The PDK used here is ASAP7 with modified .lib files: the timing, capacitance and power values were changed, while the .lef, .gds and wire RC files are unchanged. All results below are for the modified .lib, and differ from what the original PDK gives.

`config.mk`:
```
export PLATFORM = asap7
export DESIGN_NAME = instruction_fetch
export DESIGN_NICKNAME = d
export VERILOG_FILES = /design/src/rtl/instruction_fetch_pkg.sv /design/src/rtl/pc_next_sel.sv /design/src/rtl/instruction_fetch.sv
export SDC_FILE = /design/constraint.sdc
export NUM_CORES = 1
export LEC_CHECK = 0
export ABC_CLOCK_PERIOD_IN_PS = 1515
export BUFFER_PORTS_ARGS = -buffer_cell BUFx2_ASAP7_75t_R
export CORE_ASPECT_RATIO = 0.75
export CORE_UTILIZATION = 55
export CORNER = TC
export DETAILED_ROUTE_END_ITERATION = 7
export GPL_TIMING_DRIVEN = 0
export PLACE_DENSITY = 0.94
export SYNTH_ARGS = -nofsm -noshare
export SYNTH_HDL_FRONTEND = slang
export SYNTH_SLANG_ARGS = --single-unit
export TC_NLDM_LIB_FILES = /design/modified/asap7sc7p5t_AO_RVT_TT_nldm_211120.lib /design/modified/asap7sc7p5t_INVBUF_RVT_TT_nldm_220122.lib /design/modified/asap7sc7p5t_OA_RVT_TT_nldm_211120.lib /design/modified/asap7sc7p5t_SIMPLE_RVT_TT_nldm_211120.lib /design/modified/asap7sc7p5t_SEQ_RVT_TT_nldm_220123.lib
```
`constraint.sdc`:
```
# times in ps, capacitances in fF
create_clock -name clk -period 1515 [get_ports clk]
set_input_delay 454.5 -clock clk [delete_from_list [all_inputs] [get_ports clk]]
set_output_delay 454.5 -clock clk [all_outputs]
set_load 1 [all_outputs]
```
`src/rtl/instruction_fetch_pkg.sv`:
```
// Shared pipeline constants for the fetch stage, also used by decode and exception logic.
// Holds the default reset/exception vectors, the bubble encoding and the PC increment rule.
package instruction_fetch_pkg;

    localparam logic [31:0] DefaultResetPc   = 32'h0000_0000;
    localparam logic [31:0] DefaultExcVector = 32'h8000_0008;
    localparam logic [31:0] DefaultNopInstr  = 32'h0000_0000;

    // PC[31] is the kernel bit: only the low 31 bits wrap on increment.
    function automatic logic [31:0] pc_incr(input logic [31:0] pc);
        logic [30:0] low;
        low = pc[30:0] + 31'd4;
        return {pc[31], low};
    endfunction

endpackage

```
`src/rtl/pc_next_sel.sv`:
```
// Combinational next-PC priority mux for the fetch stage, with misaligned-redirect detection.
module pc_next_sel
    import instruction_fetch_pkg::*;
#(
    parameter logic [31:0] EXC_VECTOR = DefaultExcVector
) (
    input  logic [31:0] pc,
    input  logic        stall,
    input  logic        redirect_valid,
    input  logic [31:0] redirect_target,
    input  logic        exc_valid,
    output logic [31:0] pc_next,
    output logic        misalign_next
);

    logic target_misaligned;

    assign target_misaligned = (redirect_target[1:0] != 2'b00);

    always_comb begin
        pc_next       = pc_incr(pc);
        misalign_next = 1'b0;
        if (exc_valid) begin
            pc_next = EXC_VECTOR;
        end else if (redirect_valid && target_misaligned) begin
            pc_next       = EXC_VECTOR;
            misalign_next = 1'b1;
        end else if (redirect_valid) begin
            pc_next = redirect_target;
        end else if (stall) begin
            pc_next = pc;
        end
    end

endmodule

```
`src/rtl/instruction_fetch.sv`:
```
// Instruction fetch stage: PC register, combinational ROM address and the IF/ID pipeline
// register, with stall/flush/redirect/exception handling.
module instruction_fetch
    import instruction_fetch_pkg::*;
#(
    parameter logic [31:0] RESET_PC   = DefaultResetPc,
    parameter logic [31:0] EXC_VECTOR = DefaultExcVector,
    parameter logic [31:0] NOP_INSTR  = DefaultNopInstr
) (
    input  logic        clk,
    input  logic        reset,
    output logic [31:0] rom_addr,
    input  logic [31:0] rom_data,
    input  logic        stall,
    input  logic        flush,
    input  logic        redirect_valid,
    input  logic [31:0] redirect_target,
    input  logic        exc_valid,
    output logic [31:0] ifid_instr,
    output logic [31:0] ifid_pc_plus4,
    output logic        ifid_valid,
    output logic        misalign
);

    logic [31:0] pc_q, pc_d;
    logic        misalign_d;
    logic        bubble;

    pc_next_sel #(
        .EXC_VECTOR(EXC_VECTOR)
    ) u_pc_next_sel (
        .pc              (pc_q),
        .stall           (stall),
        .redirect_valid  (redirect_valid),
        .redirect_target (redirect_target),
        .exc_valid       (exc_valid),
        .pc_next         (pc_d),
        .misalign_next   (misalign_d)
    );

    assign rom_addr = pc_q;
    // Anything that changes control flow kills the word currently being fetched.
    assign bubble   = flush || exc_valid || redirect_valid;

    always_ff @(posedge clk or negedge reset) begin
        if (!reset) begin
            pc_q     <= RESET_PC;
            misalign <= 1'b0;
        end else begin
            pc_q     <= pc_d;
            misalign <= misalign_d;
        end
    end

    always_ff @(posedge clk or negedge reset) begin
        if (!reset) begin
            ifid_instr    <= NOP_INSTR;
            ifid_pc_plus4 <= 32'h0000_0000;
            ifid_valid    <= 1'b0;
        end else if (bubble) begin
            ifid_instr    <= NOP_INSTR;
            ifid_pc_plus4 <= pc_incr(pc_q);
            ifid_valid    <= 1'b0;
        end else if (!stall) begin
            ifid_instr    <= rom_data;
            ifid_pc_plus4 <= pc_incr(pc_q);
            ifid_valid    <= 1'b1;
        end
    end

endmodule

```
`asap7_excerpts/config.mk`:
```
# From asap7/config.mk (excerpt)
# A value set with ?= is a default, which the design's own settings replace.
export DONT_USE_CELLS          = *x1p*_ASAP7* *xp*_ASAP7*
export DONT_USE_CELLS          += SDF* ICG*
export MIN_ROUTING_LAYER       ?= M2
export MIN_CLK_ROUTING_LAYER   ?= M4
export MAX_ROUTING_LAYER       ?= M7
```
`asap7_excerpts/tech.lef`:
```
# From asap7/lef/asap7_tech_1x_201209.lef (excerpt)
LAYER M2
  TYPE ROUTING ;
  DIRECTION HORIZONTAL ;
  WIDTH 0.018 ;
  PITCH 0.045 0.036 ;
END M2
LAYER M3
  TYPE ROUTING ;
  DIRECTION VERTICAL ;
  PITCH 0.036 ;
  WIDTH 0.018 ;
END M3
LAYER M4
  TYPE ROUTING ;
  DIRECTION HORIZONTAL ;
  PITCH 0.048 ;
  WIDTH 0.024 ;
END M4
LAYER M5
  TYPE ROUTING ;
  DIRECTION VERTICAL ;
  PITCH 0.048 ;
  WIDTH 0.024 ;
END M5
LAYER M6
  TYPE ROUTING ;
  DIRECTION HORIZONTAL ;
  PITCH 0.064 ;
  WIDTH 0.032 ;
END M6
LAYER M7
  TYPE ROUTING ;
  DIRECTION VERTICAL ;
  PITCH 0.064 ;
  WIDTH 0.032 ;
  TYPE ROUTING ;
  DIRECTION VERTICAL ;
END M7
# From asap7/lef/asap7sc7p5t_28_R_1x_220121a.lef (excerpt)
SITE asap7sc7p5t
  CLASS CORE ;
  SIZE 0.054 BY 0.270 ;
END asap7sc7p5t
```
`asap7_excerpts/setRC.tcl`:
```
# From asap7/setRC.tcl (excerpt)
# Resistance in kohm and capacitance in fF, per um of wire. Final timing uses extracted values instead.
set_layer_rc -layer M2 -resistance 4.62311E-02 -capacitance 1.84542E-01
set_layer_rc -layer M3 -resistance 3.63251E-02 -capacitance 1.53955E-01
set_layer_rc -layer M4 -resistance 2.03083E-02 -capacitance 1.89434E-01
set_layer_rc -layer M5 -resistance 1.93005E-02 -capacitance 1.71593E-01
set_layer_rc -layer M6 -resistance 1.18619E-02 -capacitance 1.76146E-01
set_layer_rc -layer M7 -resistance 1.25311E-02 -capacitance 1.47030E-01
set_wire_rc -signal -resistance 3.23151E-02 -capacitance 1.73323E-01
set_wire_rc -clock -resistance 5.13971E-02 -capacitance 1.44549E-01
```
`asap7_excerpts/modified/cells.lib`:
```
/* Modified .lib (not the original ASAP7 values) */
/* Excerpt of the modified library that the flow read. It holds, for a selection of cell families,
   the type with the most instances after synthesis of run 1. It also covers part of the worst setup
   path after layout of run 1. Delay tables are given for some arcs of that path, cut to the rows
   and columns near its slews and loads. The other tables are samples, cut to their first index
   points. Units and nominal conditions, the same in each file, are given once. Everything else is
   left out. */
/* /design/modified/asap7sc7p5t_AO_RVT_TT_nldm_211120.lib (modified) */
library (asap7sc7p5t_AO_RVT_TT_nldm_211120) {
  delay_model : table_lookup;
  capacitive_load_unit (1,ff);
  leakage_power_unit : "1pW";
  time_unit : "1ps";
  voltage_unit : "1V";
  nom_voltage : 0.7;
  lu_table_template (delay_template_7x7_x1) {
    variable_1 : input_net_transition;
    variable_2 : total_output_net_capacitance;
  }
  power_lut_template (power_template_7x7_x1) {
    variable_1 : input_transition_time;
    variable_2 : total_output_net_capacitance;
  }
  cell (AO21x1_ASAP7_75t_R) {
    area : 0.08748;
    leakage_power () {
      value : 118.906;
    }
    pin (Y) {
      direction : output;
      function : "(A1 * A2) + (B)";
      timing () {
        related_pin : "A1";
        timing_sense : positive_unate;
        timing_type : combinational;
        cell_rise (delay_template_7x7_x1) {
          index_1 ("5, 10, 20");
          index_2 ("0.72, 1.44");
          values ( \
            "21.3722, 25.567", \
            "22.7923, 26.9851", \
            "25.4009, 29.5981" \
          );
        }
      }
      internal_power () {
        related_pin : "B";
        when : "(!A1 * !A2)";
        rise_power (power_template_7x7_x1) {
          index_1 ("5, 10");
          index_2 ("0.72, 1.44");
          values ( \
            "0.0849005, 0.0883058", \
            "0.0814061, 0.0846191" \
          );
        }
      }
    }
    pin (A1) {
      direction : input;
      capacitance : 0.528224;
      rise_capacitance : 0.528224;
      fall_capacitance : 0.520105;
    }
    pin (A2) {
      direction : input;
      capacitance : 0.541519;
      rise_capacitance : 0.541519;
      fall_capacitance : 0.541129;
    }
    pin (B) {
      direction : input;
      capacitance : 0.5422;
      rise_capacitance : 0.536284;
      fall_capacitance : 0.5422;
    }
  }
}
/* /design/modified/asap7sc7p5t_INVBUF_RVT_TT_nldm_220122.lib (modified) */
library (asap7sc7p5t_INVBUF_RVT_TT_nldm_211120) {
  lu_table_template (delay_template_7x7_x1) {
    variable_1 : input_net_transition;
    variable_2 : total_output_net_capacitance;
  }
  cell (BUFx2_ASAP7_75t_R) {
    area : 0.0729;
    leakage_power () {
      value : 139.155;
    }
    pin (Y) {
      direction : output;
      function : "A";
      timing () {
        related_pin : "A";
        timing_sense : positive_unate;
        timing_type : combinational;
        cell_rise (delay_template_7x7_x1) {
          index_1 ("40, 80");
          index_2 ("1.44, 2.88");
          values ( \
            "44.2066, 49.664", \
            "55.9608, 61.5808" \
          );
        }
      }
    }
    pin (A) {
      direction : input;
      capacitance : 0.486194;
      rise_capacitance : 0.486194;
      fall_capacitance : 0.486149;
    }
  }
  cell (INVx1_ASAP7_75t_R) {
    area : 0.04374;
    leakage_power () {
      value : 51.1588;
    }
    pin (Y) {
      direction : output;
      function : "!A";
      timing () {
        related_pin : "A";
        timing_sense : negative_unate;
        timing_type : combinational;
        cell_rise (delay_template_7x7_x1) {
          index_1 ("40, 80");
          index_2 ("1.44, 2.88");
          values ( \
            "28.5641, 38.9658", \
            "38.8102, 53.4622" \
          );
        }
      }
    }
    pin (A) {
      direction : input;
      capacitance : 0.787309;
      rise_capacitance : 0.787309;
      fall_capacitance : 0.786952;
    }
  }
}
/* /design/modified/asap7sc7p5t_OA_RVT_TT_nldm_211120.lib (modified) */
library (asap7sc7p5t_OA_RVT_TT_nldm_211120) {
  lu_table_template (delay_template_7x7_x1) {
    variable_1 : input_net_transition;
    variable_2 : total_output_net_capacitance;
  }
  cell (OA211x2_ASAP7_75t_R) {
    area : 0.11664;
    leakage_power () {
      value : 155.277;
    }
    pin (Y) {
      direction : output;
      function : "(A1 * B * C) + (A2 * B * C)";
      timing () {
        related_pin : "A1";
        timing_sense : positive_unate;
        timing_type : combinational;
        cell_rise (delay_template_7x7_x1) {
          index_1 ("5, 10");
          index_2 ("1.44, 2.88");
          values ( \
            "47.67, 55.2565", \
            "50.2233, 57.8192" \
          );
        }
      }
    }
    pin (A1) {
      direction : input;
      capacitance : 0.629639;
      rise_capacitance : 0.623229;
      fall_capacitance : 0.629639;
    }
    pin (A2) {
      direction : input;
      capacitance : 0.666811;
      rise_capacitance : 0.66648;
      fall_capacitance : 0.666811;
    }
    pin (B) {
      direction : input;
      capacitance : 0.508017;
      rise_capacitance : 0.508017;
      fall_capacitance : 0.499938;
    }
    pin (C) {
      direction : input;
      capacitance : 0.521746;
      rise_capacitance : 0.521746;
      fall_capacitance : 0.510654;
    }
  }
}
/* /design/modified/asap7sc7p5t_SIMPLE_RVT_TT_nldm_211120.lib (modified) */
library (asap7sc7p5t_SIMPLE_RVT_TT_nldm_211120) {
  lu_table_template (delay_template_7x7_x1) {
    variable_1 : input_net_transition;
    variable_2 : total_output_net_capacitance;
  }
  power_lut_template (power_template_7x7_x1) {
    variable_1 : input_transition_time;
    variable_2 : total_output_net_capacitance;
  }
  cell (AND2x2_ASAP7_75t_R) {
    area : 0.08748;
    leakage_power () {
      value : 187.233;
    }
    pin (Y) {
      direction : output;
      function : "(A * B)";
      timing () {
        related_pin : "A";
        timing_sense : positive_unate;
        timing_type : combinational;
        cell_rise (delay_template_7x7_x1) {
          index_1 ("5, 10, 20");
          index_2 ("1.44, 2.88, 5.76");
          values ( \
            "23.3497, 27.6554, 35.1361", \
            "24.8052, 29.0979, 36.6074", \
            "27.5792, 31.8645, 39.3548" \
          );
        }
      }
      internal_power () {
        related_pin : "B";
        rise_power (power_template_7x7_x1) {
          index_1 ("5, 10, 20");
          index_2 ("1.44, 2.88");
          values ( \
            "0.12607, 0.131777", \
            "0.123635, 0.12928", \
            "0.119249, 0.122525" \
          );
        }
      }
    }
    pin (A) {
      direction : input;
      capacitance : 0.434993;
      rise_capacitance : 0.434993;
      fall_capacitance : 0.423093;
    }
    pin (B) {
      direction : input;
      capacitance : 0.47369;
      rise_capacitance : 0.473422;
      fall_capacitance : 0.47369;
    }
  }
  cell (NAND2x1_ASAP7_75t_R) {
    area : 0.08748;
    leakage_power () {
      value : 97.622;
    }
    pin (Y) {
      direction : output;
      function : "(!A) + (!B)";
      timing () {
        related_pin : "A";
        timing_sense : negative_unate;
        timing_type : combinational;
        cell_rise (delay_template_7x7_x1) {
          index_1 ("5, 10");
          index_2 ("0.72, 1.44");
          values ( \
            "19.4052, 24.9482", \
            "22.613, 28.338" \
          );
        }
      }
    }
    pin (A) {
      direction : input;
      capacitance : 1.26743;
      rise_capacitance : 1.26743;
      fall_capacitance : 1.22108;
    }
    pin (B) {
      direction : input;
      capacitance : 1.26762;
      rise_capacitance : 1.26572;
      fall_capacitance : 1.26762;
    }
  }
  cell (NOR2x1_ASAP7_75t_R) {
    area : 0.08748;
    leakage_power () {
      value : 122.274;
    }
    pin (Y) {
      direction : output;
      function : "(!A * !B)";
      timing () {
        related_pin : "A";
        timing_sense : negative_unate;
        timing_type : combinational;
        cell_rise (delay_template_7x7_x1) {
          index_1 ("5, 10");
          index_2 ("0.72, 1.44, 2.88");
          values ( \
            "13.1046, 17.066, 24.8702", \
            "15.2276, 19.2204, 27.0651" \
          );
        }
      }
    }
    pin (A) {
      direction : input;
      capacitance : 1.01137;
      rise_capacitance : 0.97338;
      fall_capacitance : 1.01137;
    }
    pin (B) {
      direction : input;
      capacitance : 1.02735;
      rise_capacitance : 1.02735;
      fall_capacitance : 1.02486;
    }
  }
  cell (OR3x1_ASAP7_75t_R) {
    area : 0.08748;
    leakage_power () {
      value : 179.791;
    }
    pin (Y) {
      direction : output;
      function : "(A) + (B) + (C)";
      timing () {
        related_pin : "A";
        timing_sense : positive_unate;
        timing_type : combinational;
        cell_rise (delay_template_7x7_x1) {
          index_1 ("5, 10, 20");
          index_2 ("0.72, 1.44, 2.88");
          values ( \
            "18.4935, 22.7473, 30.8312", \
            "20.8228, 25.0685, 33.1651", \
            "24.819, 29.075, 37.1806" \
          );
        }
      }
    }
    pin (A) {
      direction : input;
      capacitance : 0.621084;
      rise_capacitance : 0.621084;
      fall_capacitance : 0.618883;
    }
    pin (B) {
      direction : input;
      capacitance : 0.580715;
      rise_capacitance : 0.56883;
      fall_capacitance : 0.580715;
    }
    pin (C) {
      direction : input;
      capacitance : 0.581015;
      rise_capacitance : 0.568022;
      fall_capacitance : 0.581015;
    }
  }
  cell (TIEHIx1_ASAP7_75t_R) {
    area : 0.04374;
    leakage_power () {
      value : 1.44677;
    }
    pin (H) {
      direction : output;
      function : "1";
    }
  }
  cell (XNOR2x2_ASAP7_75t_R) {
    area : 0.16038;
    leakage_power () {
      value : 354.805;
    }
    pin (Y) {
      direction : output;
      function : "(A * B) + (!A * !B)";
      timing () {
        related_pin : "A";
        timing_sense : positive_unate;
        timing_type : combinational;
        when : "B";
        cell_rise (delay_template_7x7_x1) {
          index_1 ("5, 10, 20");
          index_2 ("1.44, 2.88");
          values ( \
            "30.8349, 36.0387", \
            "32.4606, 37.6638", \
            "35.6262, 40.8121" \
          );
        }
      }
    }
    pin (A) {
      direction : input;
      capacitance : 0.953202;
      rise_capacitance : 0.949025;
      fall_capacitance : 0.953202;
    }
    pin (B) {
      direction : input;
      capacitance : 0.921541;
      rise_capacitance : 0.921541;
      fall_capacitance : 0.819055;
    }
  }
}
/* /design/modified/asap7sc7p5t_SEQ_RVT_TT_nldm_220123.lib (modified) */
library (asap7sc7p5t_SEQ_RVT_TT_nldm_220123) {
  lu_table_template (delay_template_7x7) {
    variable_1 : input_net_transition;
    variable_2 : total_output_net_capacitance;
  }
  power_lut_template (passive_power_template_7x1) {
    variable_1 : input_transition_time;
  }
  cell (DFFASRHQNx1_ASAP7_75t_R) {
    area : 0.37908;
    leakage_power () {
      value : 326.067;
    }
    pin (QN) {
      direction : output;
      function : "IQN";
      timing () {
        related_pin : "CLK";
        timing_sense : non_unate;
        timing_type : rising_edge;
        cell_fall (delay_template_7x7) {
          index_1 ("20, 40, 80");
          index_2 ("2.88, 5.76");
          values ( \
            "101.952, 120.89", \
            "109.943, 128.887", \
            "121.535, 140.484" \
          );
        }
      }
    }
    pin (CLK) {
      direction : input;
      capacitance : 0.490673;
      rise_capacitance : 0.490673;
      fall_capacitance : 0.488762;
      internal_power () {
        when : "(!D * !RESETN * !SETN * !QN)";
        rise_power (passive_power_template_7x1) {
          index_1 ("5, 10, 20");
          values ( \
            "0.221622, 0.21921, 0.215159" \
          );
        }
      }
    }
    pin (D) {
      direction : input;
      capacitance : 0.59538;
      rise_capacitance : 0.59538;
      fall_capacitance : 0.59228;
    }
    pin (RESETN) {
      direction : input;
      capacitance : 0.784177;
      rise_capacitance : 0.784177;
      fall_capacitance : 0.781563;
    }
    pin (SETN) {
      direction : input;
      capacitance : 1.14422;
      rise_capacitance : 1.14187;
      fall_capacitance : 1.14422;
    }
    ff (IQN,IQNN) {
      clear : "!SETN";
      clocked_on : "CLK";
      next_state : "!D";
      preset : "!RESETN";
    }
  }
}
```
Results with the modified .lib:
# Word-level counts from Yosys, hierarchy flattened
# Cells that the tools add are included.
[word_totals] register_bits=98 latch_bits=0 ram_bits=0 romBits=0 in_bits=70 output_inout_bits=98 memories=0
[classes] add_sub_neg=1 mul=0 div_mod_pow=0 order_cmp=0 n_eq_ne=2 n_shift=0 n_mux=12 bitwise=0 reduce_logical=5
[op_table] operator="two-way mux 32 bit" n=7
[op_table] operator="adder 31 x 3 -> 31 bit (second input constant)" n=1
[op_table] operator="two-way mux 31 bit" n=1
[op_table] operator="two-way mux 1 bit" n=4
[op_table] operator="inequality test 4 x 1 -> 1 bit (second input constant)" n=1
[op_table] operator="nonzero test 3 bit" n=1
[op_table] operator="logical OR 1 bit" n=2
[op_table] operator="inequality test 2 x 1 -> 1 bit (second input constant)" n=1
[op_table] operator="nonzero test 2 bit" n=1
[op_table] operator="logical AND 1 bit" n=1

# Longest topological paths before layout
# Gate-level depths: netlist of run 1.
[logic_depth] ltp_word=5 mapped_depth=8 mapped_depth_nobuf=5

# Modules after synthesis
# Synthesis of run 1 repeated with hierarchy kept, for this count alone.
[unflattened] cells_unflattened=638 area_unflattened_um2=85.206
[modules_own_cells] module="instruction_fetch" n_inst=1 cells_each=445 area_per_inst_um2=64.925
[modules_own_cells] module="pc_next_sel" n_inst=1 cells_each=193 area_per_inst_um2=20.281

# Worst setup path before layout of run 1
# No wires, ideal clock.
[synth_timing] kind="input -> register" start="in stall" end="reg ifid_pc_plus4[5]" setup_ps=32.1 arrival_time_ps=774.2 path_slack_ps=708.7 cell_stages=7 path_cell_list="BUFx2 -> INVx1 -> OR3x1 -> BUFx2 -> BUFx2 -> NOR2x1 -> AO21x1"
[synth_via] elab_chain_cells=1
[synth_lines] element="start: declaration" line="instruction_fetch.sv:14" rtl="input logic stall,"
[synth_lines] element="inequality test 2 x 1 -> 1 bit (no source line)"
[synth_lines] element="end signal: assignment" line="instruction_fetch.sv:62" rtl="ifid_pc_plus4 <= pc_incr(pc_q);"
[synth_lines] element="end signal: assignment" line="instruction_fetch.sv:66" rtl="ifid_pc_plus4 <= pc_incr(pc_q);"
[synth_lines] element="end: declaration" line="instruction_fetch.sv:20" rtl="output logic [31:0] ifid_pc_plus4,"
# Every way passes these cells.
# A chain may end at the register's enable or synchronous reset.

# Worst setup path after layout of run 1
[layout_timing] start="reg pc_q[24], in the netlist rom_addr[24]" end="out rom_addr[24]"
[layout_rtl] element="start: declaration" line="instruction_fetch.sv:25" rtl="logic [31:0] pc_q, pc_d;"
[layout_rtl] element="start signal: assignment" line="instruction_fetch.sv:50" rtl="pc_q <= pc_d;"
[layout_rtl] element="end: declaration" line="instruction_fetch.sv:12" rtl="output logic [31:0] rom_addr,"
# No word-level cell between the ends.

# Use of the excerpt's cells after synthesis of run 1
[synth_cells_by_type] cell_type="INVx1" n=102 total_area_um2=4.461
[synth_cells_by_type] cell_type="DFFASRHQNx1" n=94 total_area_um2=35.634
[synth_cells_by_type] cell_type="AO21x1" n=78 total_area_um2=6.823
[synth_cells_by_type] cell_type="AND2x2" n=72 total_area_um2=6.299
[synth_cells_by_type] cell_type="BUFx2" n=40 total_area_um2=2.916
[synth_cells_by_type] cell_type="NOR2x1" n=37 total_area_um2=3.237
[synth_cells_by_type] cell_type="OR3x1" n=20 total_area_um2=1.750
[synth_cells_by_type] cell_type="XNOR2x2" n=14 total_area_um2=2.245
[synth_cells_by_type] cell_type="OA211x2" n=10 total_area_um2=1.166
[synth_cells_by_type] cell_type="NAND2x1" n=5 total_area_um2=0.437
[synth_cells_by_type] cell_type="TIEHIx1" n=1 total_area_um2=0.044
[synth_cells_by_type] cell_type="types not in the excerpt (22)" n=88 total_area_um2=10.177
[synth_cells_by_type] cell_type="total" n=561 total_area_um2=75.189

# Slew, load and delay along the final worst setup path of run 1
# With extracted wires. A load is pins plus wire; the timer also models wire resistance, so a delay can differ from the table's value at that load.
[layout_launch] kind="register -> output" launch_clk_at_ps=109.7
[layout_arcs] cell_type="DFFASRHQNx1" pins="CLK->QN" edges="rise->fall" wire_delay_in_ps=0.0 in_slew_ps=47.0 output_load_fF=5.18 cell_delay_ps=126.7
[layout_arcs] cell_type="INVx1" pins="A->Y" edges="fall->rise" wire_delay_in_ps=0.5 in_slew_ps=77.9 output_load_fF=1.75 cell_delay_ps=41.3
[layout_arcs] cell_type="BUFx2" pins="A->Y" edges="rise->rise" wire_delay_in_ps=0.0 in_slew_ps=48.4 output_load_fF=1.64 cell_delay_ps=47.4
[layout_path_end] arrival_time_ps=325.8 required_time_ps=1060.5 path_slack_ps=734.7

Results with the modified .lib:
==> results of run 1 <==
path summary, 6_finish.rpt:
check / endpoint / start
setup / recovery: rom_addr[24] / rom_addr[24]
hold / removal: ifid_pc_plus4[22] / ifid_pc_plus4[22]
setup reg to reg: ifid_pc_plus4[27] / rom_addr[7]
hold reg to reg: ifid_pc_plus4[22] / ifid_pc_plus4[22]
max in group asynchronous: ifid_instr[11] / reset
min in group asynchronous: ifid_pc_plus4[20] / reset
Yosys cell counts:
| master | number | area [um2] |
|---|---|---|
| DFFASRHQNx1 | 94 | 35.6 |
| OR3x1 | 20 | 1.75 |
| BUFx3 | 1 | 0.0875 |
| AOI211x1 | 1 | 0.175 |
| OR2x2 | 10 | 0.875 |
| AO32x1 | 19 | 2.22 |
| OA21x2 | 6 | 0.612 |
| AOI22x1 | 1 | 0.146 |
| OAI21x1 | 3 | 0.350 |
| NOR3x1 | 1 | 0.160 |
| XOR2x2 | 1 | 0.160 |
| AND4x1 | 3 | 0.306 |
| XNOR2x2 | 14 | 2.25 |
| AOI21x1 | 4 | 0.467 |
| AND3x1 | 3 | 0.262 |
| BUFx6f | 2 | 0.292 |
| TIELOx1 | 1 | 0.0437 |
| OR3x2 | 1 | 0.102 |
| OR5x1 | 2 | 0.233 |
| INVx1 | 102 | 4.46 |
| OAI22x1 | 1 | 0.146 |
| AO22x1 | 3 | 0.394 |
| AO222x2 | 6 | 1.05 |
| NOR2x1 | 37 | 3.24 |
| AO21x1 | 78 | 6.82 |
| BUFx2 | 40 | 2.92 |
| NAND2x1 | 5 | 0.437 |
| TIEHIx1 | 1 | 0.0437 |
| AO221x1 | 2 | 0.292 |
| AND2x2 | 72 | 6.30 |
| OR4x1 | 16 | 1.63 |
| XNOR2x1 | 1 | 0.175 |
| OA211x2 | 10 | 1.17 |
registers in the layout, indices dropped and copies added, names as in the netlist:
signal,count
rom_addr,30
ifid_pc_plus4,30
misalign,1
ifid_valid,1
ifid_instr,32
metrics by stage:
step | worst slack, ps | hold slack (ps) | cells | power (mW) | util (%)
final | 735 | 92.0 | 911 | 0.110 | 71.5
after global routing | 717 | 95.0 | 911 | 0.114 | 71.5
after CTS | 733 | 92.0 | 911 | 0.110 | 71.5
after detailed placement | 647 | 94.3 | 895 | 0.0650 | 70.1
after global placement | 647 | 92.8 | 893 | 0.0643 | 69.5
after floorplan | 709 | 90.0 | 657 | 0.0553 | -
per-layer routing:
metal  up-vias  wire length, um
M1        2260                -
M2        3160              607
M3         598              796
M4         109              292
M5           0               80
M6           0                0
M7           -                0
cells in the final DEF (no fill, tap or decap), types with 9 or more instances in the layout:
| master | synthesis | routed |
|---|---|---|
| AND2x2 | 72 | 72 |
| AO21x1 | 78 | 78 |
| AO32x1 | 19 | 19 |
| BUFx2 | 40 | 201 |
| BUFx4 | 0 | 9 |
| DFFASRHQNx1 | 94 | 94 |
| INVx1 | 102 | 102 |
| NOR2x1 | 37 | 37 |
| OA211x2 | 10 | 10 |
| OR2x2 | 10 | 10 |
| OR3x1 | 20 | 20 |
| OR4x1 | 16 | 16 |
| TIEHIx1 | 1 | 94 |
| XNOR2x2 | 14 | 14 |
power groups by stage:
stage          Combinational, mW  Clock [mW]  Sequential, mW
6_report                  0.0230      0.0462          0.0408
5_1_grt                   0.0243      0.0483          0.0409
4_1_cts                   0.0229      0.0464          0.0408
3_5_place_dp              0.0228           0          0.0422
3_3_place_gp              0.0220           0          0.0422
2_1_floorplan             0.0134           0          0.0420
cell type report:
type / count / share of cell area (%)
inverters: 102 / 4.64
clock buffers: 12 / 1.74
flip-flops and latches: 94 / 37.1
repair buffers: 164 / 13.1
clock inverters: 4 / 0.273
multi-input cells: 320 / 33.0
plain buffers: 43 / 3.43
well taps: 74 / 2.25
tie cells: 98 / 4.46
kinds of logic (layout without fill, tap and decap cells):
family	after synthesis	count (layout)	share of synthesized area [%]
and+or+nand+nor	170	170	20.3
other	2	98	0.116
AOI/OAI and AO/OA	134	134	18.4
buffers and inverters	145	325	10.3
xor gates and xnor gates	16	16	3.43
DFF	94	94	47.4
==> impl_metrics.py, run 1 <==
metrics = {
    "run_status": {
        "status": "finished clean",
    },
    "floorplanning": {
        "die-area_um2": 188,
        "die_h_um": 12.1,
        "initial_utilization_pct": 56.0,
        "dieWidth_um": 15.5,
        "num_rows": 37,
        "core_um2": 134,
        "ios": 168,
    },
    "clocking": {
        "clk_pin_slew_ps": 47,
        "cts-root-buf": "BUFx4",
        "cts_tree": "built",
        "cts-buffers-inserted": 9,
        "cts_max_path_buffers": 2,
        "htreeDepth": 3,
        "clk_latency_ps": 110,
        "clock_sinks": 94,
        "cts_hold_buf": 0,
        "cts_setup_buffers": 0,
        "cts_resized": 0,
    },
    "worst_setup_path": {
        "reg2regPathDepth": 7,
        "cpPeakStageDelay_ps": 127,
        "path_class": "reg -> out",
        "slowest_stage": "DFFASRHQNx1",
        "cp_cell_sequence": "INVx1, BUFx2",
        "cp_data_arrival_time_ps": 326,
        "cp.depth": 2,
        "end_kind": "output pin",
        "path_buf_inv": 2,
        "cpLargestDelayFamily": "flip-flops",
        "crit_fanout": 6,
        "r2r_setup_slack_ps": 993,
        "critPathLaunchType": "flip-flop",
        "crit_required_ps": 1061,
    },
    "sta": {
        "fmax_mhz": 1280,
        "fin_worst_skew_ps": 8.05,
        "maxSlewViolCount": 0,
        "setup_viol": 0,
        "fin_crit_sh_pct": 51.5,
        "tightest_slew_ps": 108,
        "finalHoldViolCount": 0,
        "relSlewSlack_pct": 66.3,
        "fin_tns_setup_ps": 0,
        "grt_setup_unrepaired": "no",
        "timing.final.crit_period_ps": 780,
    },
    "placed_design": {
        "dpl_cell_area_um2": 94.2,
        "hpwl_mm": 1.39,
        "gp_congestion": 0.579,
        "portBuffers": 162,
    },
    "synthesis": {
        "yosysWarnings": 1,
        "syn_area_per_cell_um2": 0.134,
        "ys_seq_area_share_pct": 47.4,
        "yosys_register_bits": 94,
        "synthCells": 561,
        "syn-cell-area_um2": 75.2,
        "ys_types": 33,
    },
    "global_route": {
        "busiest_layer": "M2",
        "grt_pass1_vias": 5681,
        "grt_max_degree": 46,
        "use_m2_pct": 27.1,
        "grt_use_m3_pct": 21.8,
        "track_usage_pct": 11.5,
        "grt_pass1_wl_mm": 2.79,
        "overflow": 0,
        "grt_util_m4_pct": 4.90,
    },
    "min_path": {
        "min_path_cells": 1,
        "hp-class": "reg -> reg",
    },
    "power_and_ir_drop": {
        "seqPwrFrac_pct": 37.1,
        "p_comb_share_pct": 20.9,
        "p_leak_nw": 87.8,
        "ir_worst_vdd_v": 0.000608,
        "p_switching_mw": 0.0407,
        "p_int_mw": 0.0692,
        "power_switching_share_pct": 37.0,
        "clkPwrFrac_pct": 42.0,
        "power_density_mw_per_mm2": 1140,
    },
    "routing": {
        "drc": 0,
        "wl_per_cell_um": 1.95,
        "ant_nets": 0,
        "wirelength_mm": 1.78,
        "via_per_inst": 6.73,
        "first_pass_iters": 4,
        "drt_iter0_markers": 144,
        "vias": 6127,
    },
    "final_layout": {
        "fin_area_um2": 96.1,
        "num_antenna_cells": 0,
        "drive_gt1_share_pct": 41.0,
        "nets": 902,
        "multiInputGateArea_um2": 31.7,
        "area_growth_pct": 27.8,
        "regArea_um2": 35.6,
        "fill_cells": 734,
    },
    "run": {
        "maxCapViolCount": 0,
    },
}
Power figures use the tool's default switching activity.
==> run 2: changes to the inputs <==
--- a/config.mk
+++ b/config.mk
@@ -5,14 +5,14 @@
 export SDC_FILE = /design/constraint.sdc
 export NUM_CORES = 1
 export LEC_CHECK = 0
-export ABC_CLOCK_PERIOD_IN_PS = 1515
+export ABC_CLOCK_PERIOD_IN_PS = 713
 export BUFFER_PORTS_ARGS = -buffer_cell BUFx2_ASAP7_75t_R
 export CORE_ASPECT_RATIO = 0.75
-export CORE_UTILIZATION = 55
+export CORE_UTILIZATION = 48
 export CORNER = TC
 export DETAILED_ROUTE_END_ITERATION = 7
 export GPL_TIMING_DRIVEN = 0
-export PLACE_DENSITY = 0.94
+export PLACE_DENSITY = 0.88
 export SYNTH_ARGS = -nofsm -noshare
 export SYNTH_HDL_FRONTEND = slang
 export SYNTH_SLANG_ARGS = --single-unit
==> constraint.sdc (replaced) <==
# times in ps, capacitances in fF
create_clock -name clk -period 713 [get_ports clk]
set_input_delay 213.9 -clock clk [delete_from_list [all_inputs] [get_ports clk]]
set_output_delay 213.9 -clock clk [all_outputs]
set_load 1 [all_outputs]
Results with the modified .lib:
==> impl_metrics.py, run 2 (synthesized netlist as in run 1, its figures left out) <==
metrics = {
    "sta": {
        "maxSlewViolCount": 0,
        "fin_tns_setup_ps": 0,
        "tightest_slew_ps": 100,
        "setup_viol": 0,
        "grt_setup_unrepaired": "no",
        "finalHoldViolCount": 0,
        "fin_crit_sh_pct": 76.0,
        "fin_worst_skew_ps": 9.16,
        "fmax_mhz": 1850,
        "setup_ws_ps": 171,
        "timing.final.crit_period_ps": 542,
        "relSlewSlack_pct": 68.7,
    },
    "floorplanning": {
        "core_um2": 152,
        "die_h_um": 12.8,
        "ios": 168,
        "initial_utilization_pct": 49.5,
        "dieWidth_um": 16.5,
        "die-area_um2": 211,
        "num_rows": 39,
    },
    "final_layout": {
        "stdcell_count": 914,
        "num_antenna_cells": 0,
        "largest_reg_flops": 32,
        "final_common_cell": "BUFx2",
        "top_register": "ifid_instr",
        "final_cell_mix": "BUFx2, INVx1, DFFASRHQNx1, TIEHIx1, AO21x1",
        "area_growth_pct": 28.3,
        "drive_gt1_share_pct": 40.9,
        "nets": 902,
        "fin_area_um2": 96.4,
    },
    "power_and_ir_drop": {
        "p_comb_share_pct": 20.2,
        "seqPwrFrac_pct": 35.9,
        "p_int_mw": 0.157,
        "power_switching_share_pct": 35.2,
        "p_leak_nw": 88.2,
        "clkPwrFrac_pct": 43.9,
        "ir_worst_vdd_v": 0.00137,
        "power_density_mw_per_mm2": 2510,
        "finalPower_mw": 0.242,
        "p_switching_mw": 0.0850,
    },
    "min_path": {
        "hp-class": "reg -> reg",
        "min_path_cells": 1,
    },
    "placed_design": {
        "place_inst": 899,
        "gp_congestion": 0.570,
        "hpwl_mm": 1.46,
        "portBuffers": 162,
        "dpl_cell_area_um2": 94.3,
        "pre_cts_ws_ps": 79.1,
    },
    "worst_setup_path": {
        "cp_data_arrival_time_ps": 328,
        "end_kind": "output pin",
        "critPathLaunchType": "flip-flop",
        "crit_required_ps": 499,
        "path_class": "reg -> out",
        "reg2regPathDepth": 7,
        "crit_fanout": 6,
    },
    "clocking": {
        "cts_tree": "built",
        "cts-buffers-inserted": 9,
        "clock_sinks": 94,
        "htreeDepth": 3,
        "cts_resized": 0,
        "cts-root-buf": "BUFx4",
        "clk_pin_slew_ps": 48,
        "cts_setup_buffers": 0,
        "cts_max_path_buffers": 2,
        "cts_hold_buf": 0,
        "clk_latency_ps": 113,
    },
    "run_status": {
        "status": "finished clean",
    },
    "run": {
        "maxCapViolCount": 0,
    },
    "global_route": {
        "grt_max_degree": 45,
        "grt_pass1_wl_mm": 2.88,
        "track_usage_pct": 10.8,
        "overflow": 0,
        "grt_pass1_vias": 5594,
    },
    "routing": {
        "wl_m3_um": 828,
        "wl_per_cell_um": 2.03,
        "drc": 0,
        "via_per_inst": 6.62,
        "drt_iter0_markers": 124,
        "highest_layer": "M5",
        "wirelength_mm": 1.86,
        "ant_nets": 0,
        "first_pass_iters": 4,
        "vias": 6054,
        "wirelength_m2_um": 635,
        "wl_m4_um": 304,
    },
}
[run 2: cell types whose count changed in the layout (fill, tap and decap cells not counted)]
cell     delta
INVx3       -2
BUFx16f     +1
BUFx4       +1
INVx2       -1
[run 2: worst max-delay path: stages (launching register included)]
cell	delay, ps
DFFASRHQNx1	126
INVx1	41
BUFx2	48
[run 2: routing by layer]
metal | vias up | GRT usage [%]
M7 | - | 0
M6 | 0 | 0
M5 | 0 | 3.15
M4 | 110 | 4.88
M3 | 550 | 19.7
M2 | 3134 | 25.7
M1 | 2260 | -
[run 2: power groups by stage]
stage                     registers, mW  clock network (mW)  logic [mW]
after floorplan                  0.0891                   0      0.0284
after global placement           0.0898                   0      0.0469
after detailed placement         0.0897                   0      0.0486
after CTS                        0.0866               0.107      0.0488
after global routing             0.0870               0.111      0.0518
final                            0.0867               0.106      0.0489
[run 2: area by class of cell]
cell class / count / area (um2)
buffer: 43 / 3.30
clock buffer: 14 / 2.10
clock inverter: 1 / 0.0583
fill: 841 / 55.4
inverter: 102 / 4.46
multi-input combinational: 320 / 31.7
sequential: 94 / 35.6
tap: 78 / 2.27
tie: 98 / 4.29
timing repair buffer: 164 / 12.6
[run 2: through the flow]
stage / hold WS [ps] / utilization, %
6_report: 94.7 / 63.5
3_5_place_dp: 96.8 / 62.1
3_3_place_gp: 93.3 / 61.6
4_1_cts: 94.4 / 63.5
2_1_floorplan: 90.0 / -
5_1_grt: 93.4 / 63.5
[run 2: final timing paths]
path	startpoint	to	slack [ps]
hold / removal	ifid_pc_plus4[22]	ifid_pc_plus4[22]	95
setup reg to reg	rom_addr[3]	rom_addr[16]	183
setup / recovery	rom_addr[24]	rom_addr[24]	171
hold reg to reg	ifid_pc_plus4[22]	ifid_pc_plus4[22]	95
max in group asynchronous	reset	rom_addr[13]	477
min in group asynchronous	reset	ifid_pc_plus4[20]	98
==> run 3: changes to the inputs <==
--- a/config.mk
+++ b/config.mk
@@ -5,14 +5,15 @@
 export SDC_FILE = /design/constraint.sdc
 export NUM_CORES = 1
 export LEC_CHECK = 0
-export ABC_CLOCK_PERIOD_IN_PS = 713
+export ABC_AREA = 1
+export ABC_CLOCK_PERIOD_IN_PS = 480
 export BUFFER_PORTS_ARGS = -buffer_cell BUFx2_ASAP7_75t_R
 export CORE_ASPECT_RATIO = 0.75
-export CORE_UTILIZATION = 48
+export CORE_UTILIZATION = 49
 export CORNER = TC
 export DETAILED_ROUTE_END_ITERATION = 7
 export GPL_TIMING_DRIVEN = 0
-export PLACE_DENSITY = 0.88
+export PLACE_DENSITY = 0.89
 export SYNTH_ARGS = -nofsm -noshare
 export SYNTH_HDL_FRONTEND = slang
 export SYNTH_SLANG_ARGS = --single-unit
==> constraint.sdc (replaced) <==
# times in ps, capacitances in fF
create_clock -name clk -period 480 [get_ports clk]
set_input_delay 144 -clock clk [delete_from_list [all_inputs] [get_ports clk]]
set_output_delay 144 -clock clk [all_outputs]
set_load 1 [all_outputs]
Results with the modified .lib:
==> impl_metrics.py, run 3 <==
metrics = {
    "sta": {
        "maxSlewViolCount": 0,
        "relSlewSlack_pct": 70.8,
        "fmax_mhz": 2130,
        "tightest_slew_ps": 93.6,
        "fin_crit_sh_pct": 97.6,
        "grt_setup_unrepaired": "no",
        "finalHoldViolCount": 0,
        "timing.final.crit_period_ps": 468,
        "fin_tns_setup_ps": 0,
        "setup_viol": 0,
        "fin_worst_skew_ps": 9.10,
        "timing.hold.ws_ps": 27.8,
    },
    "final_layout": {
        "largest_reg_flops": 32,
        "final_cell_mix": "BUFx2, INVx1, DFFASRHQNx1, TIEHIx1, NOR2x1",
        "final_common_cell": "BUFx2",
        "nets": 981,
        "top_register": "ifid_instr",
        "drive_gt1_share_pct": 38.8,
        "area_growth_pct": 26.7,
        "num_antenna_cells": 0,
        "fill_cells": 873,
    },
    "clocking": {
        "htreeDepth": 3,
        "cts-root-buf": "BUFx4",
        "cts_resized": 0,
        "cts-buffers-inserted": 9,
        "cts_max_path_buffers": 2,
        "cts_tree": "built",
        "clock_sinks": 94,
        "clk_latency_ps": 114,
        "cts_hold_buf": 0,
        "clk_pin_slew_ps": 50,
    },
    "synthesis": {
        "synthCells": 634,
        "ys_async_sr_fraction_pct": 100,
        "yosysWarnings": 1,
        "syn_area_per_cell_um2": 0.127,
        "syn-cell-area_um2": 80.2,
        "ys_seq_area_share_pct": 44.4,
        "synthTopCellsByCount": "INVx1, DFFASRHQNx1, BUFx2, NOR2x1, AO21x1",
        "synth-main-ff-cell": "DFFASRHQNx1",
        "ys_types": 32,
        "yosys-top-cells-area": "DFFASRHQNx1, INVx1, NOR2x1, AO21x1, AND2x2",
        "yosys_register_bits": 94,
        "yosysMostFrequentCell": "INVx1",
        "yosysTopAreaCellShare_pct": 44.4,
        "synth_top_area_cell": "DFFASRHQNx1",
    },
    "floorplanning": {
        "core_um2": 159,
        "dieWidth_um": 16.8,
        "num_rows": 40,
        "ios": 168,
        "die-area_um2": 219,
        "die_h_um": 13.1,
        "initial_utilization_pct": 50.4,
    },
    "worst_setup_path": {
        "crit_fanout": 3,
        "path_class": "reg -> out",
        "reg2regPathDepth": 8,
        "cp_data_arrival_time_ps": 324,
        "crit_required_ps": 336,
        "critPathLaunchType": "flip-flop",
        "rr_endpoint": "rom_addr[18]",
        "r2r_start": "rom_addr[2]",
        "end_kind": "output pin",
        "r2r_setup_slack_ps": 40,
    },
    "power_and_ir_drop": {
        "p_leak_nw": 86.2,
        "ir_worst_vdd_v": 0.00166,
        "power_density_mw_per_mm2": 3860,
    },
    "routing": {
        "wirelength_mm": 1.97,
        "ant_nets": 0,
        "first_pass_iters": 4,
        "wl_per_cell_um": 1.97,
        "drt_iter0_markers": 125,
        "vias": 6466,
        "drc": 0,
        "via_per_inst": 6.49,
    },
    "run_status": {
        "status": "finished clean",
    },
    "global_route": {
        "grt_pass1_vias": 5991,
        "overflow": 0,
        "grt_pass1_wl_mm": 3.00,
        "grt_max_degree": 41,
        "track_usage_pct": 10.9,
    },
    "placed_design": {
        "gp_congestion": 0.573,
        "portBuffers": 162,
        "hpwl_mm": 1.59,
    },
    "min_path": {
        "hp-class": "in -> async",
    },
    "run": {
        "maxCapViolCount": 0,
    },
}
==> run 3: worst max-delay path: stages (launching register included) <==
cell	delay (ps)
DFFASRHQNx1	119
INVx1	43
BUFx2	48
==> run 3: timing repair <==
item                                    in CTS  in global routing
endpoints found under the setup margin       1                  3
hold endpoints to repair                     0                  0
setup buffers                                1                  5
==> run 3: worst max-delay path by stage <==
stage | slack [ps] | start | cells after the start | endpoint
after floorplan | 53 | redirect_valid | 9 | rom_addr[6]
after global placement | 15 | exc_valid | 8 | ifid_instr[17]
after detailed placement | 11 | exc_valid | 8 | ifid_instr[17]
after CTS | 5 | rom_addr[26] | 2 | rom_addr[26]
after global routing | 0.6 | rom_addr[7] | 2 | rom_addr[7]
final | 12 | rom_addr[11] | 2 | rom_addr[11]
==> run 3: cell families after synthesis <==
kind of cell | Yosys count | synth area share, %
xor+xnor | 15 | 3.00
compound gates | 144 | 19.5
buf+inv | 213 | 14.6
other cells | 2 | 0.109
flops | 94 | 44.4
simple gates | 166 | 18.4
==> run 3: area by class of cell <==
class | count | area (um2) | area share, %
Clock buffer | 11 | 1.34 | 1.32
Clock inverter | 5 | 0.423 | 0.416
Timing Repair Buffer | 170 | 13.1 | 12.9
Sequential cell | 94 | 35.6 | 35.0
Tap cell | 80 | 2.33 | 2.29
Inverter | 147 | 6.53 | 6.42
Buffer | 66 | 5.15 | 5.06
Tie cell | 98 | 4.29 | 4.22
Multi-Input combinational cell | 325 | 32.8 | 32.3
==> run 3: where the power goes <==
| group | internal [mW] | total, mW | leakage, nW | switching [mW] |
|---|---|---|---|---|
| sequential | 0.135 | 0.144 | 16.2 | 0.00909 |
| combinational | 0.0479 | 0.108 | 67.8 | 0.0602 |
| clock | 0.0533 | 0.140 | 2.23 | 0.0869 |
==> run 3: layer usage <==
metal | GRT usage [%] | vias up | wire, um
M4 | 4.60 | 118 | 283
M3 | 20.0 | 540 | 845
M7 | 0 | - | 0
M1 | - | 2420 | -
M5 | 3.67 | 0 | 117
M2 | 25.7 | 3388 | 718
M6 | 0 | 0 | 0
==> run 3: metrics by stage <==
step	std cells	setup slack [ps]	power (mW)	area, um2	util [%]
floorplan	730	53.1	0.215	84.4	-
global placement	972	15.2	0.252	98.6	61.9
detailed placement	974	10.7	0.255	99.4	62.4
CTS	991	4.64	0.392	101	63.6
global route	996	0.555	0.407	102	63.9
finish	996	11.6	0.392	102	63.9
